--- config.mk ---
export PLATFORM = asap7
export DESIGN_NAME = mc_cu
export DESIGN_NICKNAME = d
export VERILOG_FILES = /design/src/rtl/mc_cu.sv
export SDC_FILE = /design/constraint.sdc
export NUM_CORES = 1
export LEC_CHECK = 0
export BUFFER_PORTS_ARGS = -buffer_cell BUFx4_ASAP7_75t_R
export CAP_MARGIN = 40
export CORE_UTILIZATION = 40
export CORNER = BC
export CTS_BUF_LIST = BUFx2_ASAP7_75t_R BUFx4_ASAP7_75t_R BUFx8_ASAP7_75t_R
export CTS_CLUSTER_DIAMETER = 25
export DETAILED_ROUTE_END_ITERATION = 10
export GPL_TIMING_DRIVEN = 0
export PLACE_DENSITY = 0.73
export SYNTH_ARGS = -nofsm -noshare
export SYNTH_HDL_FRONTEND = slang
export SYNTH_SLANG_ARGS = --single-unit
--- constraint.sdc ---
# times in ps, capacitances in fF
create_clock -name clock -period 423 [get_ports clock]
set_clock_uncertainty 20 [all_clocks]
set_input_delay 42.3 -clock clock [delete_from_list [all_inputs] [get_ports clock]]
set_output_delay 42.3 -clock clock [all_outputs]
set_load 0.5 [all_outputs]
--- src/rtl/mc_cu.sv ---
// Multi-cycle RV32I control unit: IF/ID/EX/MEM/WB sequencing over one shared memory port.
// Optional build macro MC_CU_ILLEGAL_TRAP_EN: illegal instructions lock the FSM in TRAP.
module mc_cu #(
    parameter int STALL_W = 8
) (
    input  logic               clock,
    input  logic               reset,
    input  logic [31:0]        inst,
    input  logic               z,
    input  logic               mem_ready,
    output logic [2:0]         state,
    output logic               mem_req,
    output logic               mem_we,
    output logic               iord,
    output logic               ir_we,
    output logic               mdr_we,
    output logic               pc_we,
    output logic [1:0]         pc_sel,
    output logic               reg_we,
    output logic [1:0]         wb_sel,
    output logic [3:0]         aluc,
    output logic               aluimm,
    output logic               sext,
    output logic               shift,
`ifdef MC_CU_ILLEGAL_TRAP_EN
    output logic               illegal,
`endif
    output logic [STALL_W-1:0] stall_cnt
);

    typedef enum logic [2:0] {
        S_IF   = 3'd0,
        S_ID   = 3'd1,
        S_EX   = 3'd2,
        S_MEM  = 3'd3,
        S_WB   = 3'd4,
        S_TRAP = 3'd5
    } state_e;

    localparam logic [6:0] OP_R    = 7'b0110011;
    localparam logic [6:0] OP_I    = 7'b0010011;
    localparam logic [6:0] OP_LW   = 7'b0000011;
    localparam logic [6:0] OP_SW   = 7'b0100011;
    localparam logic [6:0] OP_BR   = 7'b1100011;
    localparam logic [6:0] OP_LUI  = 7'b0110111;
    localparam logic [6:0] OP_JAL  = 7'b1101111;
    localparam logic [6:0] OP_JALR = 7'b1100111;

    state_e               state_q, state_d;
    logic [STALL_W-1:0]   stall_q, stall_d;

    logic [6:0] op;
    logic [2:0] f3;
    logic [6:0] f7;
    logic       unused_inst;

    assign op          = inst[6:0];
    assign f3          = inst[14:12];
    assign f7          = inst[31:25];
    assign unused_inst = ^{inst[24:15], inst[11:7]};

    logic       legal;
    logic       is_lw, is_sw, is_br, is_beq, is_jal, is_jalr;
    logic [3:0] d_aluc;
    logic       d_aluimm, d_sext, d_shift;

    always_comb begin
        legal    = 1'b0;
        is_lw    = 1'b0;
        is_sw    = 1'b0;
        is_br    = 1'b0;
        is_beq   = 1'b0;
        is_jal   = 1'b0;
        is_jalr  = 1'b0;
        d_aluc   = 4'b0000;
        d_aluimm = 1'b0;
        d_sext   = 1'b0;
        d_shift  = 1'b0;
        case (op)
            OP_R: begin
                if (f7 == 7'h00 && f3 != 3'b010 && f3 != 3'b011) begin
                    legal  = 1'b1;
                    d_aluc = {1'b0, f3};
                end else if (f7 == 7'h20 && (f3 == 3'b000 || f3 == 3'b101)) begin
                    legal  = 1'b1;
                    d_aluc = {1'b1, f3};
                end
                d_shift = (f3 == 3'b001) || (f3 == 3'b101);
            end
            OP_I: begin
                case (f3)
                    3'b001:         legal = (f7 == 7'h00);
                    3'b101:         legal = (f7 == 7'h00) || (f7 == 7'h20);
                    3'b010, 3'b011: legal = 1'b0;
                    default:        legal = 1'b1;
                endcase
                d_aluimm = 1'b1;
                d_shift  = (f3 == 3'b001) || (f3 == 3'b101);
                d_sext   = ~d_shift;
                d_aluc   = {(f3 == 3'b101) & f7[5], f3};
            end
            OP_LW: begin
                legal    = (f3 == 3'b010);
                is_lw    = 1'b1;
                d_aluimm = 1'b1;
                d_sext   = 1'b1;
            end
            OP_SW: begin
                legal    = (f3 == 3'b010);
                is_sw    = 1'b1;
                d_aluimm = 1'b1;
                d_sext   = 1'b1;
            end
            OP_BR: begin
                legal  = (f3 == 3'b000) || (f3 == 3'b001);
                is_br  = 1'b1;
                is_beq = (f3 == 3'b000);
                d_sext = 1'b1;
            end
            OP_LUI: begin
                legal    = 1'b1;
                d_aluc   = 4'b0010;
                d_aluimm = 1'b1;
            end
            OP_JAL: begin
                legal  = 1'b1;
                is_jal = 1'b1;
                d_sext = 1'b1;
            end
            OP_JALR: begin
                legal    = (f3 == 3'b000);
                is_jalr  = 1'b1;
                d_aluimm = 1'b1;
                d_sext   = 1'b1;
            end
            default: legal = 1'b0;
        endcase
        // An illegal word decodes to nothing so no class flag can leak into EX/MEM/WB.
        if (!legal) begin
            is_lw    = 1'b0;
            is_sw    = 1'b0;
            is_br    = 1'b0;
            is_beq   = 1'b0;
            is_jal   = 1'b0;
            is_jalr  = 1'b0;
            d_aluc   = 4'b0000;
            d_aluimm = 1'b0;
            d_sext   = 1'b0;
            d_shift  = 1'b0;
        end
    end

    logic dec_en;

    assign dec_en = !reset && (state_q == S_ID || state_q == S_EX ||
                               state_q == S_MEM || state_q == S_WB);

    always_comb begin
        aluc   = dec_en ? d_aluc   : 4'b0000;
        aluimm = dec_en & d_aluimm;
        sext   = dec_en & d_sext;
        shift  = dec_en & d_shift;
    end

    always_comb begin
        state_d = state_q;
        mem_req = 1'b0;
        mem_we  = 1'b0;
        iord    = 1'b0;
        ir_we   = 1'b0;
        mdr_we  = 1'b0;
        pc_we   = 1'b0;
        pc_sel  = 2'b00;
        reg_we  = 1'b0;
        wb_sel  = 2'b00;
        unique case (state_q)
            S_IF: begin
                mem_req = 1'b1;
                if (mem_ready) begin
                    ir_we   = 1'b1;
                    state_d = S_ID;
                end
            end
            S_ID: begin
                if (legal) begin
                    state_d = S_EX;
                end else begin
`ifdef MC_CU_ILLEGAL_TRAP_EN
                    state_d = S_TRAP;
`else
                    pc_we   = 1'b1;
                    state_d = S_IF;
`endif
                end
            end
            S_EX: begin
                if (is_br) begin
                    pc_we   = 1'b1;
                    pc_sel  = ((is_beq & z) | (~is_beq & ~z)) ? 2'b01 : 2'b00;
                    state_d = S_IF;
                end else if (is_lw || is_sw) begin
                    state_d = S_MEM;
                end else begin
                    state_d = S_WB;
                end
            end
            S_MEM: begin
                mem_req = 1'b1;
                iord    = 1'b1;
                mem_we  = is_sw;
                if (mem_ready) begin
                    if (is_sw) begin
                        pc_we   = 1'b1;
                        state_d = S_IF;
                    end else begin
                        mdr_we  = 1'b1;
                        state_d = S_WB;
                    end
                end
            end
            S_WB: begin
                reg_we  = 1'b1;
                wb_sel  = is_lw ? 2'b01 : (is_jal || is_jalr) ? 2'b10 : 2'b00;
                pc_we   = 1'b1;
                pc_sel  = is_jal ? 2'b01 : is_jalr ? 2'b10 : 2'b00;
                state_d = S_IF;
            end
`ifdef MC_CU_ILLEGAL_TRAP_EN
            S_TRAP: state_d = S_TRAP;
`endif
            default: state_d = S_IF;
        endcase
        // Reset kills every strobe at once, including a request still waiting on memory.
        if (reset) begin
            mem_req = 1'b0;
            mem_we  = 1'b0;
            iord    = 1'b0;
            ir_we   = 1'b0;
            mdr_we  = 1'b0;
            pc_we   = 1'b0;
            pc_sel  = 2'b00;
            reg_we  = 1'b0;
            wb_sel  = 2'b00;
        end
    end

    always_comb begin
        stall_d = stall_q;
        if (mem_req && !mem_ready && stall_q != {STALL_W{1'b1}}) begin
            stall_d = stall_q + 1'b1;
        end
    end

    always_ff @(posedge clock or posedge reset) begin
        if (reset) begin
            state_q <= S_IF;
            stall_q <= '0;
        end else begin
            state_q <= state_d;
            stall_q <= stall_d;
        end
    end

    assign state     = state_q;
    assign stall_cnt = stall_q;
`ifdef MC_CU_ILLEGAL_TRAP_EN
    assign illegal   = (state_q == S_TRAP);
`endif

endmodule

==> results.md, run 1 <==
* Run status: complete, no violations
* Remaining Overflow, GRT at 0
* Min Clock Period, post-route at 296 ps
* Clk Latency, worst-skew pair at 31 ps
* # Post-CTS Setup Buffers at 0
* Maximum number of pins on one net before global-route repair at 18
* Sum of negative setup slack at 0 ps
* Worst hold path class: in2async
* Max clock buf depth at 2
* Average instance area after synthesis at 0.117 µm²
* Placed Instances at 254
* Share of cells above drive strength 1 at 49.0%
* Worst endpoint required time at 361 ps
* Total CTS buffers at 3
* Starting utilization of the core area at 41.6%
* Final wirelength at 412 µm
* Power per cell area at 7220 nW/µm²
* Worst flop-to-flop path startpoint: state[0]$_DFFE_PP0P_
* Relative slew slack at 69.1%
* Maximum net fanout on the critical path at 5
* Count of endpoints failing hold in the final timing report at 0
* Compound-cell area share of the yosys netlist at 17.2%
* Number of top-level design ports at 65
* Post-layout utilization of the core at 57.1%
* Drt initial violations at 44
* Number of cells in the finished layout apart from fillers at 258
* Share of the clock period used by the worst path at 70.0%
* Layout overhead on the synthesized area at 37.2%
* Worst-path clk slew at 18 ps
* Routability-driven placement congestion ratio at 0.489
* Top cell family by delay on the critical path: simple AND/OR/NAND/NOR gates
* Total half-perimeter wirelength after legalization and detailed placement at 341 µm
* Die Span Y at 8.66 µm
* Post-synthesis share of cell area spent on and, or, nand and nor gates at 41.4%
* # Max-Cap Violations at 0
* Die Span X at 8.66 µm
* Endpoint class of the critical path: output pin
* Critical Path Source: inst[3]
* Cell repeated most along the worst path: BUFx4_ASAP7_75t_R
* Startpoint class of the critical path: input port
* Number of warnings printed during yosys synthesis at 1
* Critical-path top delay cell: OR5x1_ASAP7_75t_R
* Least-Margin Pin Slew at 98.8 ps
* Stage delay of the slowest cell on the critical path at 44 ps
* Area of the die at 75.0 µm²
* Number of instances in the synthesized netlist at 152
* Combinational family with the most area after synthesis: simple AND/OR/NAND/NOR gates
* Post-synthesis adder-cell area fraction at 0%
* Post-synth design cell area at 17.8 µm²
* Number of global-route vias before repair at 1562
* Detailed-route wire length per cell at 1.60 µm
* Root Driver: BUFx2_ASAP7_75t_R
* Post-layout net count at 247
* Residual antenna-violating net count after detailed routing at 0
* Core area at 42.7 µm²
* Number of design rule violations left after detail routing at 0
* Parity-gate share of the synthesized area counting xor and xnor cells at 8.21%
* Per-cell via count in the routed design at 6.27
* Via count of the routed design at 1617
* Sink Count at 11
* Number of pins with negative max-slew slack in the final report at 0
* Number of diodes at 0
* Critical-path cell list: BUFx4 > OR2x6 > OR5x1 > OA33x2 > AND4x2 > NOR3x1 > OA211x2 > BUFx4
* Number of standard-cell rows in the floorplan at 24
* I/O Buffers at 44
* Type of the worst setup path: in2out
* Depth of the CTS H-tree at 1
* Peak Freq at 3380 MHz
* Setup repair after global routing missed its margin: no
* Wire length of the first global-routing pass at 685 µm
* Post-cts resize count at 0
* Clock tree from TritonCTS: built
* Arrival time of data at the critical path endpoint at 234 ps
* Bufs and invs on worst path at 2
* Count of unique library cells instantiated by Yosys at 37
* Total leakage power at 0.0155 µW
* Post-CTS Hold Fix Bufs at 0
* DR pass1 iterations at 4
* All-layer global routing usage at 6.92%
* Number of synthesized register bits at 11
* Worst VDD drop at 0.00145 V
* Final setup violation count at 0
* Sequential element share of the synthesized area at 23.5%
sequential cells by signal (all words and copies together), names as in the netlist:
signal / flops
state: 3
stall_cnt: 8
kinds of logic (layout without fill, tap and decap cells):
| family | Yosys count | after routing |
|---|---|---|
| AO/OA/AOI/OAI | 27 | 27 |
| flip-flops | 11 | 11 |
| AND/OR/NAND/NOR | 74 | 74 |
| other | 1 | 11 |
| buffers and inverters | 30 | 78 |
| XOR/XNOR | 9 | 9 |
worst reg2reg max path: cells and delay by family, from the launching register on:
family,cells,stage delay (ps)
compound gates,1,19
xor+xnor,2,45
buf+inv,1,21
flops,1,40
simple gates,3,70
layout by cell type (no fill, tap or decap), drive strengths merged, types with 3 or more instances in the layout:
cell,netlist,final
OA21,9,9
AND4,7,7
OR5,4,4
DFFASRHQN,11,11
AO21,5,5
TIEHI,1,11
BUF,8,55
INV,22,23
OR4,4,4
NOR2,11,11
OR2,5,5
OAI21,4,4
AND3,16,16
AND5,3,3
NOR3,3,3
XNOR2,7,7
OR3,9,9
AND2,10,10
OA211,3,3
area by class of cell:
cell class | count | area (µm²)
fill | 266 | 18.3
multi-input combinational | 110 | 11.9
timing repair buffer | 44 | 4.49
sequential | 11 | 4.17
tap | 48 | 1.40
inverter | 22 | 0.977
buffer | 8 | 0.700
tie | 11 | 0.481
clock buffer | 3 | 0.219
clock inverter | 1 | 0.0583
layer usage:
layer	routed length [µm]	global-route usage [%]	up-vias
M2	156	15.7	826
M3	189	12.4	107
M1	-	-	640
M6	0	0	0
M7	0	0	-
M5	30	3.82	2
M4	35	2.07	42
power by group:
part / switching [µW] / internal (µW)
clock: 15.3 / 10.3
sequential: 13.0 / 51.3
combinational: 32.3 / 53.7
path summary, 6_finish.rpt:
check / slack (ps) / cells after the start / endpoint
setup / recovery: 127 / 8 / aluc[2]
hold / removal: 16 / 2 / stall_cnt[0]$_DFFE_PP0P_
setup reg to reg: 195 / 7 / stall_cnt[5]$_DFFE_PP0P_
hold reg to reg: 24 / 1 / stall_cnt[7]$_DFFE_PP0P_
max in group asynchronous: 348 / 2 / stall_cnt[3]$_DFFE_PP0P_
min in group clock: 23 / 3 / state[0]$_DFFE_PP0P_
synth_stat cells:
cell	number	share of area (%)
INVx1_ASAP7_75t_R	21	5.2
AND3x1_ASAP7_75t_R	15	7.4
DFFASRHQNx1_ASAP7_75t_R	11	23
AND2x2_ASAP7_75t_R	10	4.9
NOR2x1_ASAP7_75t_R	10	4.9
OA21x2_ASAP7_75t_R	9	5.2
OR3x1_ASAP7_75t_R	6	3.0
XNOR2x2_ASAP7_75t_R	6	5.4
AND4x1_ASAP7_75t_R	5	2.9
AO21x1_ASAP7_75t_R	5	2.5
BUFx3_ASAP7_75t_R	5	2.5
OAI21x1_ASAP7_75t_R	4	2.6
OR4x1_ASAP7_75t_R	4	2.3
OR5x1_ASAP7_75t_R	4	2.6
AND5x1_ASAP7_75t_R	3	2.0
NOR3x1_ASAP7_75t_R	3	2.7
OA211x2_ASAP7_75t_R	3	2.0
OR2x2_ASAP7_75t_R	3	1.5
AND4x2_ASAP7_75t_R	2	1.3
AO33x2_ASAP7_75t_R	2	1.6
BUFx2_ASAP7_75t_R	2	0.82
NAND2x1_ASAP7_75t_R	2	0.99
OR3x2_ASAP7_75t_R	2	1.1
XOR2x2_ASAP7_75t_R	2	1.8
AND3x2_ASAP7_75t_R	1	0.57
AO221x2_ASAP7_75t_R	1	0.90
AOI211x1_ASAP7_75t_R	1	0.99
AOI21x1_ASAP7_75t_R	1	0.66
BUFx4f_ASAP7_75t_R	1	0.66
INVx2_ASAP7_75t_R	1	0.33
NOR2x2_ASAP7_75t_R	1	0.82
OA33x2_ASAP7_75t_R	1	0.82
OR2x4_ASAP7_75t_R	1	0.66
OR2x6_ASAP7_75t_R	1	0.99
OR3x4_ASAP7_75t_R	1	0.74
TIEHIx1_ASAP7_75t_R	1	0.25
XNOR2x1_ASAP7_75t_R	1	0.99
per-stage QoR:
step / worst slack (ps) / hold slack [ps] / power [µW] / area [µm²]
floorplan: 170 / 22.6 / 117 / 18.2
detailed placement: 127 / 24.3 / 152 / 24.1
CTS: 127 / 17.1 / 177 / 24.4
finish: 127 / 15.6 / 176 / 24.4
global placement: 128 / 24.0 / 150 / 24.1
global route: 123 / 18.1 / 182 / 24.4
No activity file was read; power rests on OpenSTA's default activity.
==> run 2, diff against run 1 <==
- PLACE_DENSITY: 0.73 -> 0.76
- clock period: 423 -> 250 ps (I/O delays scaled with it)
==> results.md, run 2 (synthesis gave the netlist of run 1 again) <==
* Run status: complete, no violations
* Share of cells above drive strength 1 at 50.5%
* Sum of negative setup slack at 0 ps
* Worst reg2reg setup slack at 26 ps
* Post-layout utilization of the core at 58.5%
* Total leakage power at 0.0163 µW
* Worst VDD drop at 0.00226 V
* Number of global-route vias before repair at 1564
* Worst-path clk slew at 15 ps
* Min Clock Period, post-route at 245 ps
* Routability-driven placement congestion ratio at 0.515
* Setup repair after global routing missed its margin: no
* Area of the die at 75.0 µm²
* Clock tree from TritonCTS: built
* Peak Freq at 4070 MHz
* Arrival time of data at the critical path endpoint at 200 ps
* Least-Margin Pin Slew at 98.5 ps
* Die Span Y at 8.66 µm
* Number of standard-cell rows in the floorplan at 24
* Relative slew slack at 69.2%
* M2 routed wirelength after detailed routing at 142 µm
* Starting utilization of the core area at 41.6%
* Max clock buf depth at 2
* Largest register FFs at 8
* Psw at 98.6 µW
* Critical-path top delay cell: OR5x1_ASAP7_75t_R
* Combinational power share at 49.4%
* Number of top-level design ports at 65
* Clk Latency, worst-skew pair at 30 ps
* Sw Share at 32.9%
* Number of pins with negative max-slew slack in the final report at 0
* Type of the worst setup path: in2out
* Endpoint class of the critical path: output pin
* Portion of total power attributed to the clock network at 14.4%
* Sink Count at 11
* All-layer global routing usage at 6.57%
* Depth of the CTS H-tree at 1
* Stage delay of the slowest cell on the critical path at 38 ps
* Worst endpoint required time at 205 ps
* Worst hold path class: in2async
* Routed wl M3 at 186 µm
* Maximum net fanout on the critical path at 4
* Critical-path cell list: BUFx4 > OR2x6 > OR5x1 > OA33x2 > AND4x2 > AND4x2 > OA21x2 > BUFx4
* Count of endpoints failing hold in the final timing report at 0
* Commonest cells after routing, fill and taps aside: BUFx4_ASAP7_75t_R, INVx1_ASAP7_75t_R, AND3x1_ASAP7_75t_R, DFFASRHQNx1_ASAP7_75t_R, TIEHIx1_ASAP7_75t_R
* Core area at 42.7 µm²
* Drt initial violations at 53
* Per-cell via count in the routed design at 6.13
* Startpoint class of the critical path: input port
* I/O Buffers at 44
* # Max-Cap Violations at 0
* Residual antenna-violating net count after detailed routing at 0
* Total CTS buffers at 3
* Number of cells in the finished layout apart from fillers at 264
* Routed wire length on M4 at 42 µm
* Power per cell area at 12000 nW/µm²
* Total half-perimeter wirelength after legalization and detailed placement at 324 µm
* Wire length of the first global-routing pass at 656 µm
* DR pass1 iterations at 4
* Most frequent standard cell in the layout excluding fill and tap cells: BUFx4_ASAP7_75t_R
* Via count of the routed design at 1618
* Die Span X at 8.66 µm
* Number of design rule violations left after detail routing at 0
* Placed Instances at 254
* Layout overhead on the synthesized area at 40.7%
* Remaining Overflow, GRT at 0
* Reg power frac at 36.3%
* Share of the clock period used by the worst path at 98.2%
* Detailed-route wire length per cell at 1.48 µm
* Post-layout net count at 253
* Maximum number of pins on one net before global-route repair at 18
* Root Driver: BUFx2_ASAP7_75t_R
* Final wirelength at 392 µm
* Number of diodes at 0
* Cell-internal power at 202 µW
* Final setup violation count at 0
==> run 2: cell types whose count changed in the layout (fill, tap and decap cells not counted) <==
cell / previous run / this run
BUFx2_ASAP7_75t_R: 5 / 6
BUFx3_ASAP7_75t_R: 5 / 10
BUFx4_ASAP7_75t_R: 44 / 42
BUFx4f_ASAP7_75t_R: 1 / 3
BUFx6f_ASAP7_75t_R: 0 / 1
INVx2_ASAP7_75t_R: 2 / 1
==> run 2: area by class of cell <==
type                            instances  area, µm²
Buffer                                  8      0.758
Tie cell                               11      0.481
Sequential cell                        11       4.17
Clock buffer                            4      0.292
Inverter                               22      0.977
Timing Repair Buffer                   50       5.04
Tap cell                               48       1.40
Multi-Input combinational cell        110       11.9
Fill cell                             243       17.7
==> run 2: power groups by stage <==
stage	Sequential [µW]	Clock, µW	Combinational [µW]
after global placement	110	0	145
after global routing	111	45.3	154
after CTS	109	43.4	148
final	109	43.1	148
after detailed placement	111	0	146
after floorplan	107	0	91.1
==> run 2: per-layer routing <==
layer  up-vias  share of wire (%)  track usage, %
M4          25                 11            2.29
M1         652                  -               -
M7           -                  0               0
M6           0                  0               0
M5           0                5.1            3.25
M2         831                 36            13.8
M3         110                 47            12.8
==> run 2: final timing paths <==
check                                    startpoint                  endpoint  depth (start not counted)
setup / recovery                            inst[2]                     pc_we                          8
hold / removal                                reset  stall_cnt[5]$_DFFE_PP0P_                          2
setup reg to reg           stall_cnt[0]$_DFFE_PP0P_  stall_cnt[6]$_DFFE_PP0P_                          5
hold reg to reg            stall_cnt[7]$_DFFE_PP0P_  stall_cnt[7]$_DFFE_PP0P_                          1
max in group asynchronous                     reset  stall_cnt[1]$_DFFE_PP0P_                          2
min in group clock                        mem_ready      state[0]$_DFFE_PP0P_                          3
==> run 2: repair_timing <==
item,CTS,global route
setup buffers,3,3
setup endpoints to repair,8,2
hold buffers,0,0
resized for setup,1,2
pin swaps,3,7
endpoints found under the hold margin,0,0
cloned,0,0
==> run 2: worst max-delay path, delay by kind of cell <==
family | cells | cell delay [ps]
buffers and inverters | 2 | 34
AND/OR/NAND/NOR | 4 | 93
AO/OA/AOI/OAI | 2 | 47
==> run 2: metrics by stage <==
stage               area (µm²)  hold WS [ps]  worst slack, ps  total power, µW
floorplan                 18.2          11.1             31.6              198
global placement          24.1          24.1            -10.9              255
detailed placement        24.1          24.7            -11.1              256
CTS                       24.7          1.36             1.25              300
global route              25.0          2.10           0.0760              311
finish                    25.0         0.990             4.59              300
==> run 3, diff against run 2 <==
- PLACE_DENSITY: 0.76 -> 0.81
==> results.md, run 3 (synthesis gave the netlist of run 1 again) <==
* Final critical-path setup slack at 3.12 ps
* Worst Hold Slack at 0.586 ps
* Root Driver: BUFx2_ASAP7_75t_R
* Final setup violation count at 0
* Number of standard-cell rows in the floorplan at 24
* Routed wl M3 at 193 µm
* Per-cell via count in the routed design at 6.12
* I/O Buffers at 44
* Peak Freq at 4050 MHz
* Critical-path cell list: BUFx4 > OR2x6 > OR5x1 > OA33x2 > AND4x2 > NOR3x1 > OA211x2 > BUFx4f
* Startpoint class of the critical path: input port
* Wire length of the first global-routing pass at 656 µm
* Residual antenna-violating net count after detailed routing at 0
* Drt initial violations at 13
* M2 routed wirelength after detailed routing at 158 µm
* Total half-perimeter wirelength after legalization and detailed placement at 329 µm
* Least-Margin Pin Slew at 99.1 ps
* Clk Latency, worst-skew pair at 30 ps
* Maximum number of pins on one net before global-route repair at 18
* Number of global-route vias before repair at 1506
* Run status: complete, no violations
* Worst reg2reg path endpoint: stall_cnt[5]$_DFFE_PP0P_
* Setup WS pre-CTS at -11.2 ps
* Power per cell area at 12000 nW/µm²
* Worst VDD drop at 0.00237 V
* Layout overhead on the synthesized area at 42.9%
* # Max-Cap Violations at 0
* Number of fill cells in the layout at 240
* Number of diodes at 0
* Stage delay of the slowest cell on the critical path at 38 ps
* Cells on worst reg2reg path at 8
* Largest register FFs at 8
* Number of design rule violations left after detail routing at 0
* Relative slew slack at 69.0%
* Die Span X at 8.66 µm
* Top cell family by delay on the critical path: simple AND/OR/NAND/NOR gates
* Clock tree from TritonCTS: built
* Via count of the routed design at 1634
* Final wirelength at 411 µm
* Routability-driven placement congestion ratio at 0.489
* Share of cells above drive strength 1 at 51.6%
* Type of the worst setup path: in2out
* Worst flop-to-flop path startpoint: state[0]$_DFFE_PP0P_
* Max clock buf depth at 2
* Min Clock Period, post-route at 247 ps
* Number of top-level design ports at 65
* Worst reg2reg setup slack at 14 ps
* Arrival time of data at the critical path endpoint at 202 ps
* Share of the clock period used by the worst path at 98.8%
* Routed wire length on M4 at 39 µm
* Core area at 42.7 µm²
* Total leakage power at 0.0168 µW
* Bufs and invs on worst path at 2
* Post-CTS Hold Fix Bufs at 0
* DR pass1 iterations at 2
* Total CTS buffers at 3
* Remaining Overflow, GRT at 0
* Endpoint class of the critical path: output pin
* Commonest cells after routing, fill and taps aside: BUFx4_ASAP7_75t_R, INVx1_ASAP7_75t_R, AND3x1_ASAP7_75t_R, BUFx3_ASAP7_75t_R
* Number of pins with negative max-slew slack in the final report at 0
* Worst endpoint required time at 205 ps
* Maximum net fanout on the critical path at 4
* Sink Count at 11
* All-layer global routing usage at 6.67%
* Depth of the CTS H-tree at 1
* Worst-path clk slew at 16 ps
* Area of the die at 75.0 µm²
* Die Span Y at 8.66 µm
* Starting utilization of the core area at 41.6%
* Count of endpoints failing hold in the final timing report at 0
* Worst hold path class: in2async
* Post-layout net count at 256
* Detailed-route wire length per cell at 1.54 µm
* Most frequent standard cell in the layout excluding fill and tap cells: BUFx4_ASAP7_75t_R
* Critical-path top delay cell: OR5x1_ASAP7_75t_R
run 3: changes by cell type in the layout (fill, tap and decap cells not counted):
cell / delta
BUFx3_ASAP7_75t_R: +2
BUFx6f_ASAP7_75t_R: +1
NAND2x1_ASAP7_75t_R: -1
NAND2x2_ASAP7_75t_R: +1
run 3: what timing repair did:
action	4_1_cts	5_1_grt
resized for setup	1	4
setup buffers	3	6
setup endpoints to repair	8	7
pin swaps	2	8
run 3: where the power goes:
group	switching, µW	internal [µW]	total [µW]
logic	55.1	95.0	150
registers	22.1	86.9	109
clock network	23.1	21.2	44.3
total	100	203	304
run 3: per-stage QoR:
stage	total power [µW]	area [µm²]	setup TNS, ps	util [%]	std cells
after floorplan	198	18.2	0	-	162
after global placement	254	24.1	-62.0	56.4	254
after detailed placement	256	24.1	-59.2	56.4	254
after CTS	301	24.7	0	57.9	261
after global routing	314	25.4	-0.528	59.4	267
final	304	25.4	0	59.4	267
run 3: how the worst max path moves through the flow:
stage | startpoint | endpoint | slack, ps | cells after the start
floorplan | inst[14] | aluc[2] | 32 | 7
global route | state[2]$_DFFE_PP0P_ | aluimm | -0.5 | 7
global placement | inst[3] | aluc[2] | -12 | 8
finish | inst[2] | aluc[2] | 3 | 8
detailed placement | inst[3] | aluc[2] | -11 | 8
CTS | inst[1] | aluc[2] | 1 | 8
run 3: area by class of cell:
cell class                      instances  area (µm²)  area share, %
Clock buffer                            4       0.292           1.15
Sequential cell                        11        4.17           16.4
Buffer                                  8       0.816           3.22
Tap cell                               48        1.40           5.52
Tie cell                               11       0.481           1.90
Timing Repair Buffer                   53        5.31           20.9
Inverter                               22       0.977           3.85
Multi-Input combinational cell        110        11.9           47.0
run 3: layer usage:
metal	up-vias	global-route usage, %	share of wire, %
M7	-	0	0
M6	0	0	0
M5	0	3.25	4.6
M4	28	2.29	9.5
M3	111	12.2	47
M2	837	14.9	38
M1	658	-	-
